===== config.mk =====
export PLATFORM = ihp-sg13g2
export DESIGN_NAME = sync_trigger_ctrl
export DESIGN_NICKNAME = d
export VERILOG_FILES = /design/src/rtl/sync_trigger_ctrl.sv
export SDC_FILE = /design/constraint.sdc
export NUM_CORES = 1
export LEC_CHECK = 0
export ABC_CLOCK_PERIOD_IN_PS = 2550
export BUFFER_PORTS_ARGS = -buffer_cell sg13g2_buf_2
export CAP_MARGIN = 30
export CORE_UTILIZATION = 40
export DETAILED_ROUTE_END_ITERATION = 6
export GPL_ROUTABILITY_DRIVEN = 0
export PLACE_DENSITY_LB_ADDON = 0.15
export SYNTH_ARGS = -nofsm -noshare
export SYNTH_HDL_FRONTEND = slang
export SYNTH_SLANG_ARGS = --single-unit

===== constraint.sdc =====
create_clock -name clk -period 2.55 [get_ports clk]
set_input_delay 0.51 -clock clk [delete_from_list [all_inputs] [get_ports clk]]
set_output_delay 0.51 -clock clk [all_outputs]
set_load 0.02 [all_outputs]

===== src/rtl/sync_trigger_ctrl.sv =====
// rtl/sync_trigger_ctrl.sv - detonator/trigger sequencer for the sync block; SYNC_PHASE_ALIGN_EN enables phase-aligned output trigger
module sync_trigger_ctrl #(
   parameter int CLK_HZ       = 100_000_000,
   parameter int GATE_DELAY   = 1000,
   parameter int FIRE_WIDTH   = 10,
   parameter int DEBOUNCE     = 200,
   parameter int WIRE_TIMEOUT = 1_000_000,
   parameter int TRIG_WIDTH   = 50,
   parameter int CNT_W        = 24
) (
   input  logic       clk,
   input  logic       rst,
   input  logic       start_condition,
   input  logic       fast_gate,
   input  logic       phase_signal,
   input  logic       wire_sensor,
   output logic       detonator_fire,
   output logic       output_trigger,
   output logic       busy,
   output logic       fault,
   output logic [2:0] state_o
);

   typedef enum logic [2:0] {
      S_IDLE       = 3'd0,
      S_ARMED      = 3'd1,
      S_DELAY      = 3'd2,
      S_FIRE       = 3'd3,
      S_WAIT_WIRE  = 3'd4,
      S_WAIT_PHASE = 3'd5,
      S_TRIG       = 3'd6,
      S_FAULT      = 3'd7
   } state_t;

   localparam logic [CNT_W-1:0] ONE        = CNT_W'(1);
   localparam logic [CNT_W-1:0] GATE_LOAD  = CNT_W'(GATE_DELAY - 1);
   localparam logic [CNT_W-1:0] FIRE_LOAD  = CNT_W'(FIRE_WIDTH - 1);
   localparam logic [CNT_W-1:0] WIRE_LOAD  = CNT_W'(WIRE_TIMEOUT - 1);
   localparam logic [CNT_W-1:0] TRIG_LOAD  = CNT_W'(TRIG_WIDTH - 1);
   localparam logic [CNT_W-1:0] DEB_LAST   = CNT_W'(DEBOUNCE - 1);

   // bit 0 is the first synchronizer stage, bit 1 the metastability-safe output
   logic [1:0]       start_sync_q, start_sync_d;
   logic [1:0]       gate_sync_q, gate_sync_d;
   logic [1:0]       wire_sync_q, wire_sync_d;
   logic             start_prev_q, start_prev_d;
   logic             gate_prev_q, gate_prev_d;
   logic             start_rise, gate_rise, wire_hi;

   state_t           state_q, state_d;
   logic [CNT_W-1:0] cnt_q, cnt_d;
   logic [CNT_W-1:0] deb_q, deb_d;
   logic             fire_q, fire_d;
   logic             trig_q, trig_d;
   logic             busy_q, busy_d;
   logic             fault_q, fault_d;

   // CLK_HZ only documents the intended clock; phase_signal is consumed only when phase alignment is built
   logic             unused_cfg;

`ifdef SYNC_PHASE_ALIGN_EN
   logic [1:0]       phase_sync_q, phase_sync_d;
   logic             phase_prev_q, phase_prev_d;
   logic             phase_rise;

   assign unused_cfg = (CLK_HZ > 0);

   // phase reference synchronizer and edge register
   always_comb begin
      phase_sync_d = {phase_sync_q[0], phase_signal};
      phase_prev_d = phase_sync_q[1];
   end

   // phase synchronizer flops
   always_ff @(posedge clk or posedge rst) begin
      if (rst) begin
         phase_sync_q <= '0;
         phase_prev_q <= 1'b0;
      end else begin
         phase_sync_q <= phase_sync_d;
         phase_prev_q <= phase_prev_d;
      end
   end

   assign phase_rise = phase_sync_q[1] & ~phase_prev_q;
`else
   assign unused_cfg = (CLK_HZ > 0) ^ phase_signal;
`endif

   // synchronizer shift and edge-register next values; the wire is level-qualified so it needs no edge register
   always_comb begin
      start_sync_d = {start_sync_q[0], start_condition};
      gate_sync_d  = {gate_sync_q[0], fast_gate};
      wire_sync_d  = {wire_sync_q[0], wire_sensor};
      start_prev_d = start_sync_q[1];
      gate_prev_d  = gate_sync_q[1];
   end

   // synchronizer and edge flops
   always_ff @(posedge clk or posedge rst) begin
      if (rst) begin
         start_sync_q <= '0;
         gate_sync_q  <= '0;
         wire_sync_q  <= '0;
         start_prev_q <= 1'b0;
         gate_prev_q  <= 1'b0;
      end else begin
         start_sync_q <= start_sync_d;
         gate_sync_q  <= gate_sync_d;
         wire_sync_q  <= wire_sync_d;
         start_prev_q <= start_prev_d;
         gate_prev_q  <= gate_prev_d;
      end
   end

   assign start_rise = start_sync_q[1] & ~start_prev_q;
   assign gate_rise  = gate_sync_q[1] & ~gate_prev_q;
   assign wire_hi    = wire_sync_q[1];

   // next state, shared down-counter, debounce counter and next-state output decode
   always_comb begin
      state_d = state_q;
      cnt_d   = (cnt_q != '0) ? cnt_q - ONE : cnt_q;
      deb_d   = '0;
      case (state_q)
         S_IDLE: begin
            if (start_rise) state_d = S_ARMED;
         end
         S_ARMED: begin
            if (gate_rise) begin
               state_d = S_DELAY;
               cnt_d   = GATE_LOAD;
            end
         end
         S_DELAY: begin
            if (cnt_q == '0) begin
               state_d = S_FIRE;
               cnt_d   = FIRE_LOAD;
            end
         end
         S_FIRE: begin
            if (cnt_q == '0) begin
               state_d = S_WAIT_WIRE;
               cnt_d   = WIRE_LOAD;
            end
         end
         S_WAIT_WIRE: begin
            if (wire_hi && deb_q != DEB_LAST) deb_d = deb_q + ONE;
            if (wire_hi && deb_q == DEB_LAST) begin
               // acceptance takes priority over a timeout in the same cycle
`ifdef SYNC_PHASE_ALIGN_EN
               state_d = S_WAIT_PHASE;
`else
               state_d = S_TRIG;
               cnt_d   = TRIG_LOAD;
`endif
            end else if (cnt_q == '0) begin
               state_d = S_FAULT;
            end
         end
         S_WAIT_PHASE: begin
`ifdef SYNC_PHASE_ALIGN_EN
            if (phase_rise) begin
               state_d = S_TRIG;
               cnt_d   = TRIG_LOAD;
            end
`else
            state_d = S_IDLE;
`endif
         end
         S_TRIG: begin
            if (cnt_q == '0) state_d = S_IDLE;
         end
         S_FAULT: begin
            if (start_rise) state_d = S_ARMED;
         end
         default: state_d = S_IDLE;
      endcase

      fire_d  = (state_d == S_FIRE);
      trig_d  = (state_d == S_TRIG);
      busy_d  = !(state_d == S_IDLE || state_d == S_FAULT);
      fault_d = (state_d == S_FAULT);
   end

   // FSM, counters and registered outputs
   always_ff @(posedge clk or posedge rst) begin
      if (rst) begin
         state_q <= S_IDLE;
         cnt_q   <= '0;
         deb_q   <= '0;
         fire_q  <= 1'b0;
         trig_q  <= 1'b0;
         busy_q  <= 1'b0;
         fault_q <= 1'b0;
      end else begin
         state_q <= state_d;
         cnt_q   <= cnt_d;
         deb_q   <= deb_d;
         fire_q  <= fire_d;
         trig_q  <= trig_d;
         busy_q  <= busy_d;
         fault_q <= fault_d;
      end
   end

   assign detonator_fire = fire_q;
   assign output_trigger = trig_q;
   assign busy           = busy_q;
   assign fault          = fault_q;
   assign state_o        = state_q;

endmodule

Word level (Yosys, flattened, before mapping) --
Cells that the tools add are included.
Storage, ports and cells: register bits after elaboration 63, logic and storage cells 55, bits of input ports 6
Cells by class: add/subtract/negate cells 2, mux-type cells 16, bitwise gates (word level) 4, reductions and logical operators 9, equal/unequal tests 12
Operators with widths (count):
- $mux 24 | 7
- $pmux 24 s4 | 1
- $add 24x1->24 const B | 1
- $eq 24x8->1 const B | 1
- $logic_not 24->1 | 1
- $ne 24x8->1 const B | 1
- $reduce_bool 24->1 | 1
- $sub 24x1->24 const B | 1
- $mux 3 | 7
- $pmux 3 s7 | 1
- $eq 3x3->1 const B | 6
- $eq 3x2->1 const B | 3
- $logic_not 3->1 | 2
- $eq 3x1->1 const B | 1
- $and 1x1->1 | 2
- $logic_and 1x1->1 | 2
- $not 1->1 | 2
- $reduce_or 2->1 | 1
- $logic_not 1->1 | 1
- $logic_or 1x1->1 | 1

Depth between registers and ports, before layout --
Gate-level depths: netlist of the first run.
depth in word-level cells 7, gate-level depth with buffers 8

Worst setup path after synthesis of the first run --
Ideal clock, no wire load.
path type register -> register, start point reg cnt_q[0], end point reg busy_q (netlist: busy), period minus slack after synthesis 1414 ps, slack 1136 ps, stages on the path, launching flop included 8, data arrival time 1292 ps, required time 2428 ps, path buffers 1, cells stage by stage dfrbpq_1 -> nor4_2 -> nand4_1 -> buf_4 -> nand2b_2 -> a221oi_1 -> nand4_1 -> mux2_1
On the way: word-level cells in the longest chain between the ends 7, elaborated cells between the ends (all ways) 11, classes of those cells eq/ne (1); mux (6); reduce/logical (4)
RTL lines:
- from (decl) | line 51 | logic [CNT_W-1:0] cnt_q, cnt_d;
- from (signal assigned) | line 198 | cnt_q <= cnt_d;
- $logic_not 24->1 *
- $mux 3 | line 157 | end else if (cnt_q == '0) begin
- $mux 3 | line 149 | if (wire_hi && deb_q == DEB_LAST) begin
- $pmux 3 s7 * | line 125 | case (state_q)
- $eq 3x3->1 or $logic_not 3->1 (tied branches) | line 182 | busy_d = !(state_d == S_IDLE || state_d == S_FAULT);
- $logic_or 1x1->1 * | line 182
- $logic_not 1->1 * | line 182
- net busy_d | line 55 | logic busy_q, busy_d;
- to (signal assigned) | line 202 | busy_q <= busy_d;
- to (decl) | line 55
Mark *: on every way through the listed nets, which the timed path passes. The rest lies on a longest branch.

Final worst setup path of the first run --
start point reg cnt_q[0], end point reg cnt_q[1]
On the way: word-level cells in the longest chain between the ends 4, elaborated cells between the ends (all ways) 9, classes of those cells add/sub (1); mux (6); reduce/logical (2)
RTL lines:
- $sub 24x1->24 or $reduce_bool 24->1 (tied branches) | line 123 | cnt_d = (cnt_q != '0) ? cnt_q - ONE : cnt_q;
- $mux 24 | line 123
- $mux 24 (on tied branches)
- $pmux 24 s4 * | line 125
- net cnt_d[1] | line 51
Marks and branches as above.

==> run metrics, run 1 <==
switch share=between 10% and 20%; crit start category=flip-flop; I/O Pins=13; Max Fclk=554 MHz; fillers=782; drt pass-1 iters=4; Hold Crit Class=reg2reg; Clock Power Share=around 28%; Post-Route Utilization=45.5%; pin count of the biggest net entering global routing=17; Worst EP arrival=about 2000 ps; nets=about 350; total setup buffers inserted after CTS=0; yosys synthesis warning count=1; Metal4 wire length=between 90 and 100 um; diode count=0; grt total ovfl=0; clock sink count=between 60 and 70; syn_nets=~310; vias in the first global route=between 2000 and 2500; Synth area leaders=dfrbpq_1 56%, nor2_1 5.8%, xnor2_1 5.3%; Max H-tree Level=4; Num CTS Buffers=17; Flop pwr share=around three fifths; Setup CP Type=reg2reg; first-pass GRT wire length=about 13000 um; Gate power share=roughly 13%; Clock Latency Late Sink=roughly 330 ps; cts repair resizes=0; Switch Pwr=~0.53 mW; Yosys reg bits=63; Seq/Total Area, Yosys=56.3%; DRT Metal2 WL=4350 um; share of layout cells above drive strength 1=a little over a tenth; Final ANT Viol Nets=0; TNS Setup=0 ps; vias=between 2000 and 2500; WL per Instance=~23 um; Die Span Y=between 150 and 200 um; DR top layer=Metal4; Lkg Pwr=between 400 and 500 nW; maximum VDD drop=~3.7 mV; Setup crit end kind=flip-flop; die area=~0.023 mm2; Area Overhead vs Synth=9.97%; Hold Fails Final Rpt=0; r2r setup slk=between 700 and 800 ps; Post-Route WL=approximately 8000 um; failing checks=fanout limit; initial antenna violation count=0; Least-Margin Pin Slew=422 ps; post-synthesis cell area=roughly 0.0055 mm2; Crit path required time=between 2000 and 3000 ps; Cells after Synth=around 310; endpoints failing setup=0; Tapcell Cnt=0; min cycle time layout=1800 ps; initial core utilization=41.4%; Maximum Capacitance Violations=0; Critical Path Fanout Max=8; Rel. slew slack=slightly above 80%; CTS clk-pin slew, worst paths=30 ps; Residual DRC=0; Core ar.=~0.013 mm2; DR WL Metal3=3550 um; Avg Cell Area, Syn=between 15 and 20 um2; unrepaired setup endpoints after global routing=false; Clock Tree Buf Depth=2; Setup Skew=between 6 and 7 ps; largest area contributor in the netlist=dfrbpq_1; Post-CTS Hold Buffers=0; top-area cell type share of the netlist area=between 50% and 60%; max-fanout violation count=1; Final Cycle Share=70.8%; CTS tree=built; Post-DP HPWL=around 5700 um; Port Buf Inserts=11; status=finished with violations; Die X=around 150 um; Max Transition Viols Final=0; GRT Util Overall=5.11%; via/cell ratio=6.24; Yosys cell types=32; Cell Int Power=2.15 mW; Core Rows=30; Initial DRC Count=approximately 110; CTS root buf=buf_4; P per Cell Area=445 mW/mm2
synthesized netlist by cell type, drive strengths merged:
cell     n
nor4    12
o21ai   15
nor2b    9
a221oi   1
xor2    13
or2      5
nand3   10
and4     2
nand3b   2
nand4    7
dfrbpq  63
nor3    27
nand2b   5
and3     5
a21oi   13
xnor2   20
nand2   17
or4      1
mux2     3
inv     11
nor2    45
and2     7
buf     11
or3      3
through the flow:
stage	total power [mW]	hold slack (ps)	cells	instance area (um2)	setup slack, ps
floorplan	1.85	184	307	5480	728
global placement	1.95	184	326	5630	745
detailed placement	1.95	184	326	5630	733
CTS	2.71	195	344	6020	710
global route	2.80	201	344	6020	519
finish	2.68	194	344	6020	745
worst paths after layout:
| check | from | to | cells past startpoint |
|---|---|---|---|
| worst max-delay path | cnt_q[0] | cnt_q[1] | 6 |
| worst min-delay path | wire_sync_q[0] | wire_sync_q[1] | 0 |
| worst max register to register | cnt_q[0] | cnt_q[1] | 6 |
| worst min register to register | wire_sync_q[0] | wire_sync_q[1] | 0 |
| max in group asynchronous | rst | deb_q[11] | 4 |
| min in group asynchronous | rst | cnt_q[0] | 2 |
flip-flops by register name, summed over array words and instances, names as in the netlist:
| signal | count |
|---|---|
| cnt_q | 24 |
| deb_q | 24 |
| state_o | 3 |
| gate_sync_q | 2 |
| start_sync_q | 2 |
| wire_sync_q | 2 |
| busy | 1 |
| detonator_fire | 1 |
| fault | 1 |
| gate_prev_q | 1 |
| output_trigger | 1 |
| start_prev_q | 1 |
metal layers:
layer | up-vias | GRT usage [%]
Metal1 | 1170 | -
Metal4 | 0 | 0
Metal5 | - | 0
Metal3 | 26 | 8.25
Metal2 | 951 | 12.7
layout by cell type (no fill, tap or decap), drive strengths merged:
master / count
a21oi: 13
xnor2: 20
xor2: 13
nand3b: 2
buf: 47
nand2: 17
nand4: 7
nor2: 45
inv: 12
or2: 5
mux2: 3
nor3: 27
and3: 5
and2: 7
dfrbpq: 63
nand3: 10
nor4: 12
nor2b: 9
nand2b: 5
and4: 2
o21ai: 15
or4: 1
a221oi: 1
or3: 3
worst max-delay path, stage by stage (launching register included):
cell	delay, ps
dfrbpq_1	220
nor4_2	270
nand4_1	340
nor2_2	260
a21oi_1	80
o21ai_1	370
o21ai_1	130
power by group through the flow:
stage                     registers, mW  logic (mW)  clock network [mW]
after global routing               1.60       0.390               0.806
final                              1.59       0.346               0.745
after global placement             1.60       0.342                   0
after CTS                          1.59       0.350               0.766
after detailed placement           1.60       0.344                   0
after floorplan                    1.60       0.247                   0
final cells by class:
cell class              instances  area [um2]  share of cell area (%)
multi-input cells             222        2240                    37.2
repair buffers                 30         240                    3.98
clock inverters                 1        5.44                  0.0904
flip-flops and latches         63        3090                    51.2
clock buffers                  17         392                    6.51
inverters                      11        59.9                   0.994
logic make-up (layout without fill, tap and decap cells):
family	after synthesis	after routing	synth area share, %
compound gates	29	29	5.00
flops	63	63	56.3
simple gates	157	157	26.2
xor+xnor	33	33	8.74
mux	3	3	0.994
buf+inv	22	59	2.75
No activity file was read; power rests on OpenSTA's default activity.
==> inputs of run 2 (changes only) <==
--- a/config.mk
+++ b/config.mk
@@ -5,7 +5,7 @@
 export SDC_FILE = /design/constraint.sdc
 export NUM_CORES = 1
 export LEC_CHECK = 0
-export ABC_CLOCK_PERIOD_IN_PS = 2550
+export ABC_CLOCK_PERIOD_IN_PS = 1500
 export BUFFER_PORTS_ARGS = -buffer_cell sg13g2_buf_2
 export CAP_MARGIN = 30
 export CORE_UTILIZATION = 40
==> constraint.sdc (replaced) <==
create_clock -name clk -period 1.5 [get_ports clk]
set_input_delay 0.3 -clock clk [delete_from_list [all_inputs] [get_ports clk]]
set_output_delay 0.3 -clock clk [all_outputs]
set_load 0.02 [all_outputs]
==> run 2 against run 1 <==
The run still ends with fanout limit unresolved; register-to-register slack worse by 630 ps; clock-buffer cell count is the same; critical path depth rose by 2; fmax rose by 30%; wire length grew 3.6%; combinational power rose by 95%; critical path type unchanged.
==> run metrics, run 2 (synthesis results as in run 1) <==
status=finished with violations; failing checks=fanout limit; Setup CP Type=reg2reg; Max H-tree Level=4; Post-DP HPWL=6080 um; Max Transition Viols Final=0; I/O Pins=13; most frequent cells in the layout=60 x dfrbpq_1, 48 x buf_1, 44 x nor2_1; CTS clk-pin slew, worst paths=roughly 30 ps; Switch Pwr=0.930 mW; CTS tree=built; min cycle time layout=~1400 ps; GRT Util Overall=5.26%; Hold Fails Final Rpt=0; Core ar.=0.0132 mm2; Tapcell Cnt=0; endpoints failing setup=0; vias in the first global route=approximately 2400; Port Buf Inserts=11; initial core utilization=41.4%; Initial DRC Count=slightly below 80; Area Overhead vs Synth=17.3%; initial antenna violation count=0; Setup Skew=about 18 ps; Die X=152 um; share of layout cells above drive strength 1=about 15%; drt pass-1 iters=4; switch share=20.1%; crit start category=flip-flop; Flop pwr share=approximately 58%; fillers=between 700 and 800; Residual DRC=0; Gate power share=14.6%; Setup crit end kind=flip-flop; via/cell ratio=roughly 5.8; P per Cell Area=721 mW/mm2; crit-path cells=nor4_2 > nand4_1 > buf_2 > buf_1 > nand3b_1 > or3_1 > and2_1 > nor3_1; Post-Route WL=between 8000 and 9000 um; CTS root buf=buf_4; Post-CTS Hold Buffers=0; Cell Int Power=3.70 mW; Die Span Y=152 um; Critical Path Slowest Stage Cell=dfrbpq_1; Clock Latency Late Sink=~340 ps; grt total ovfl=0; Max Fclk=720 MHz; maximum VDD drop=~7.0 mV; diode count=0; first-pass GRT wire length=roughly 14000 um; Crit path required time=1700 ps; max-fanout violation count=1; WL per Instance=21.8 um; Clock Tree Buf Depth=2; vias=2206; die area=0.0231 mm2; Critical Path Max Stage Delay=190 ps; Lkg Pwr=about 450 nW; commonest non-fill, non-tap cell in the layout=dfrbpq_1; Final Cycle Share=92.6%; pin count of the biggest net entering global routing=17; Least-Margin Pin Slew=339 ps; Core Rows=30; clock sink count=63; Hold Crit Class=in2reg; Clock Power Share=around 27%; pre-CTS setup slack=around 22 ps; multi-input logic area=between 0.002 and 0.0025 mm2; setup slack after layout=between 100 and 150 ps; nets=386; Num CTS Buffers=17; Rel. slew slack=between 80% and 90%; Worst EP arrival=1580 ps; Final ANT Viol Nets=0; total design power=approximately 4.6 mW; Critical Path Fanout Max=7; Maximum Capacitance Violations=0; FF+latch area=between 0.003 and 0.004 mm2
==> run 2: repair_timing <==
| action | 4_1_cts | 5_1_grt |
|---|---|---|
| endpoints found under the setup margin | 0 | 43 |
| endpoints found under the hold margin | 0 | 0 |
| resized for setup | 0 | 16 |
| setup buffers | 0 | 6 |
==> run 2: area by class of cell <==
class / count / share of cell area [%]
sequential: 63 / 48.1
multi-input combinational: 222 / 36.7
timing repair buffer: 65 / 8.05
clock buffer: 17 / 6.10
inverter: 11 / 0.960
clock inverter: 1 / 0.0847
==> run 2: worst paths after layout <==
path,from,to,slack [ps],cells past startpoint
max in group asynchronous,rst,cnt_q[23],860,4
max reg2reg,cnt_q[7],cnt_q[18],110,8
min in group asynchronous,rst,gate_prev_q,180,2
min reg2reg,gate_sync_q[0],gate_sync_q[1],200,0
max,cnt_q[7],cnt_q[18],110,8
min,start_condition,start_sync_q[0],50,1
==> run 2: stage by stage <==
stage | instance area, um2 | TNS (ps) | utilization [%] | instances | hold WS, ps
after global routing | 6420 | -101 | 48.6 | 379 | 6.22
after floorplan | 5480 | 0 | - | 307 | 184
after CTS | 6260 | 0 | 47.4 | 374 | 39.7
final | 6420 | 0 | 48.6 | 379 | 52.4
after detailed placement | 5870 | 0 | 44.3 | 356 | 191
after global placement | 5870 | 0 | 44.3 | 356 | 187
==> run 2: power groups by stage <==
| stage | Clock [mW] | Combinational [mW] | Sequential (mW) |
|---|---|---|---|
| floorplan | 0 | 0.420 | 2.72 |
| global placement | 0 | 0.661 | 2.70 |
| detailed placement | 0 | 0.665 | 2.70 |
| CTS | 1.29 | 0.674 | 2.68 |
| global route | 1.37 | 0.761 | 2.71 |
| finish | 1.26 | 0.676 | 2.69 |
==> run 2: metal layers <==
layer	wire length (um)	vias to the layer above	track usage (%)
Metal1	-	1238	-
Metal2	4780	960	13.5
Metal3	3460	8	8.20
Metal4	26	0	0
Metal5	0	-	0
==> run 2: critical path: cells and delay by family (launching register included) <==
kind | cells | cell delay, ps
AND/OR/NAND/NOR | 6 | 780
buffers and inverters | 2 | 280
flip-flops | 1 | 190
==> inputs of run 3 (changes only) <==
--- a/config.mk
+++ b/config.mk
@@ -5,7 +5,7 @@
 export SDC_FILE = /design/constraint.sdc
 export NUM_CORES = 1
 export LEC_CHECK = 0
-export ABC_CLOCK_PERIOD_IN_PS = 1500
+export ABC_CLOCK_PERIOD_IN_PS = 1200
 export BUFFER_PORTS_ARGS = -buffer_cell sg13g2_buf_2
 export CAP_MARGIN = 30
 export CORE_UTILIZATION = 40
==> constraint.sdc (replaced) <==
create_clock -name clk -period 1.2 [get_ports clk]
set_input_delay 0.24 -clock clk [delete_from_list [all_inputs] [get_ports clk]]
set_output_delay 0.24 -clock clk [all_outputs]
set_load 0.02 [all_outputs]
==> run 3 against run 2 <==
Power grew 34%; the flow finishes with violations (fanout limit, setup timing); largest power group unchanged; clock skew shrank 9.1 ps; die area is the same; critical endpoint is now detonator_fire; cell area grew 17%; highest routed layer unchanged; sequential cell count is the same.
==> run metrics, run 3 (synthesis results as in run 1) <==
maximum VDD drop=between 10 and 15 mV; P per Cell Area=roughly 820 mW/mm2; Post-Route WL=between 9000 and 10000 um; Critical Path Fanout Max=4; Critical Path Slowest Stage Cell=dfrbpq_1; Max H-tree Level=4; initial core utilization=between 40% and 50%; vias=2522; crit-path cells=nor4_2 > nand4_1 > buf_2 > buf_8 > or2_2 > or3_1 > and2_2 > inv_2 > and3_1; Residual DRC=0; DR top layer=Metal4; CTS root buf=buf_4; Non-Filler Instances=roughly 460; commonest non-fill, non-tap cell in the layout=buf_1; die area=roughly 0.023 mm2; share of layout cells above drive strength 1=a little under a third; diode count=0; Clock Latency Late Sink=about 330 ps; r2r worst-path depth=9; TNS Setup=-3690 ps; crit path to=detonator_fire; Hold Crit Class=reg2reg; worst r2r src=cnt_q[6]; grt total ovfl=0; Worst EP arrival=1560 ps; DR WL Metal3=3870 um; Core ar.=around 0.013 mm2; most frequent cells in the layout=96 x buf_1, 57 x dfrbpq_1, 33 x buf_2; status=finished with violations; Maximum Capacitance Violations=0; pin count of the biggest net entering global routing=17; Rel. slew slack=between 90% and 100%; nets=456; Tapcell Cnt=0; endpoints failing setup=50; Setup Skew=roughly 8.6 ps; number of stages on the worst setup path=9; Critical Path Max Stage Delay=~180 ps; Crit path required time=between 1000 and 1500 ps; failing checks=fanout limit, setup timing; initial antenna violation count=0; vias in the first global route=between 2000 and 3000; Num CTS Buffers=17; Port Buf Inserts=11; Metal4 wire length=between 100 and 150 um; clock sink count=63; r2r setup slk=-150 ps; Crit path buffers/inverters=3; drt pass-1 iters=4; CTS clk-pin slew, worst paths=roughly 30 ps; Initial DRC Count=92; pre-CTS setup slack=-218 ps; via/cell ratio=around 5.5; Hold Fails Final Rpt=0; I/O Pins=13; DRT Metal2 WL=between 5000 and 6000 um; Die X=~150 um; CP startpoint=cnt_q[6]; Top delay family on crit path=simple AND/OR/NAND/NOR gates; Post-DP HPWL=between 6000 and 7000 um; Setup crit end kind=flip-flop; max-fanout violation count=1; Max Transition Viols Final=0; Area Overhead vs Synth=37.6%; setup slack after layout=-149 ps; Least-Margin Pin Slew=around 210 ps; unrepaired setup endpoints after global routing=true; Setup CP Type=reg2reg; crit start category=flip-flop; Max Fclk=741 MHz; Crit Reg-Reg Endpoint=detonator_fire; Final Cycle Share=112%; Core Rows=30; CTS tree=built; min cycle time layout=between 1000 and 1500 ps; Clock Tree Buf Depth=2; first-pass GRT wire length=approximately 16000 um; Final ANT Viol Nets=0; Die Span Y=152 um; WL per Instance=between 20 and 25 um; DP Cell Count=around 400; GRT Util Overall=under 10%; Lkg Pwr=between 400 and 500 nW
## run 3: cell count changes in the layout (fill, tap and decap cells not counted), sizes merged
cell | before | now
dlygate4sd3 | 0 | 3
buf | 82 | 162
## run 3: timing repair
item,CTS,global route
setup endpoints to repair,55,55
endpoints found under the hold margin,3,0
resized for setup,56,25
pin swaps,43,23
hold buffers,3,0
setup buffers,11,8
gates cloned,0,0
## run 3: worst reg2reg max path: cells and delay by family, from the launching register on
kind          cells  stage delay (ps)
flops             1              180
simple gates      6              810
buf+inv           3              240
## run 3: metrics by stage
stage / total power [mW] / hold slack (ps) / utilization, % / instance area (um2)
2_1_floorplan: 3.96 / 184 / - / 5600
3_3_place_gp: 4.36 / 185 / 48.9 / 6470
3_5_place_dp: 4.37 / 184 / 48.9 / 6470
4_1_cts: 6.21 / 190 / 55.8 / 7380
5_1_grt: 6.47 / 194 / 57.0 / 7540
6_report: 6.19 / 191 / 57.0 / 7540
## run 3: final cells by class
type / count / area (um2)
multi-input cells: 222 / 2580
clock buffers: 30 / 486
repair buffers: 135 / 1300
clock inverters: 1 / 5.44
fillers: 729 / 5690
flip-flops and latches: 63 / 3100
inverters: 11 / 65.3
## run 3: how the worst min path moves through the flow
stage | depth (start not counted) | startpoint | slack (ps) | endpoint
2_1_floorplan | 0 | gate_sync_q[0] | 180 | gate_sync_q[1]
3_3_place_gp | 0 | wire_sync_q[0] | 180 | wire_sync_q[1]
3_5_place_dp | 0 | wire_sync_q[0] | 180 | wire_sync_q[1]
4_1_cts | 0 | wire_sync_q[0] | 190 | wire_sync_q[1]
5_1_grt | 3 | rst | 190 | cnt_q[8]
6_report | 0 | wire_sync_q[0] | 190 | wire_sync_q[1]
## run 3: per-layer routing
metal,vias up,track usage (%)
Metal1,1402,-
Metal2,1087,14.8
Metal3,33,9.01
Metal4,0,0
Metal5,-,0
## run 3: power by group
part | internal, mW | switching [mW] | total [mW]
Combinational | 0.530 | 0.553 | 1.08
Sequential | 3.23 | 0.115 | 3.35
Clock | 1.13 | 0.630 | 1.76
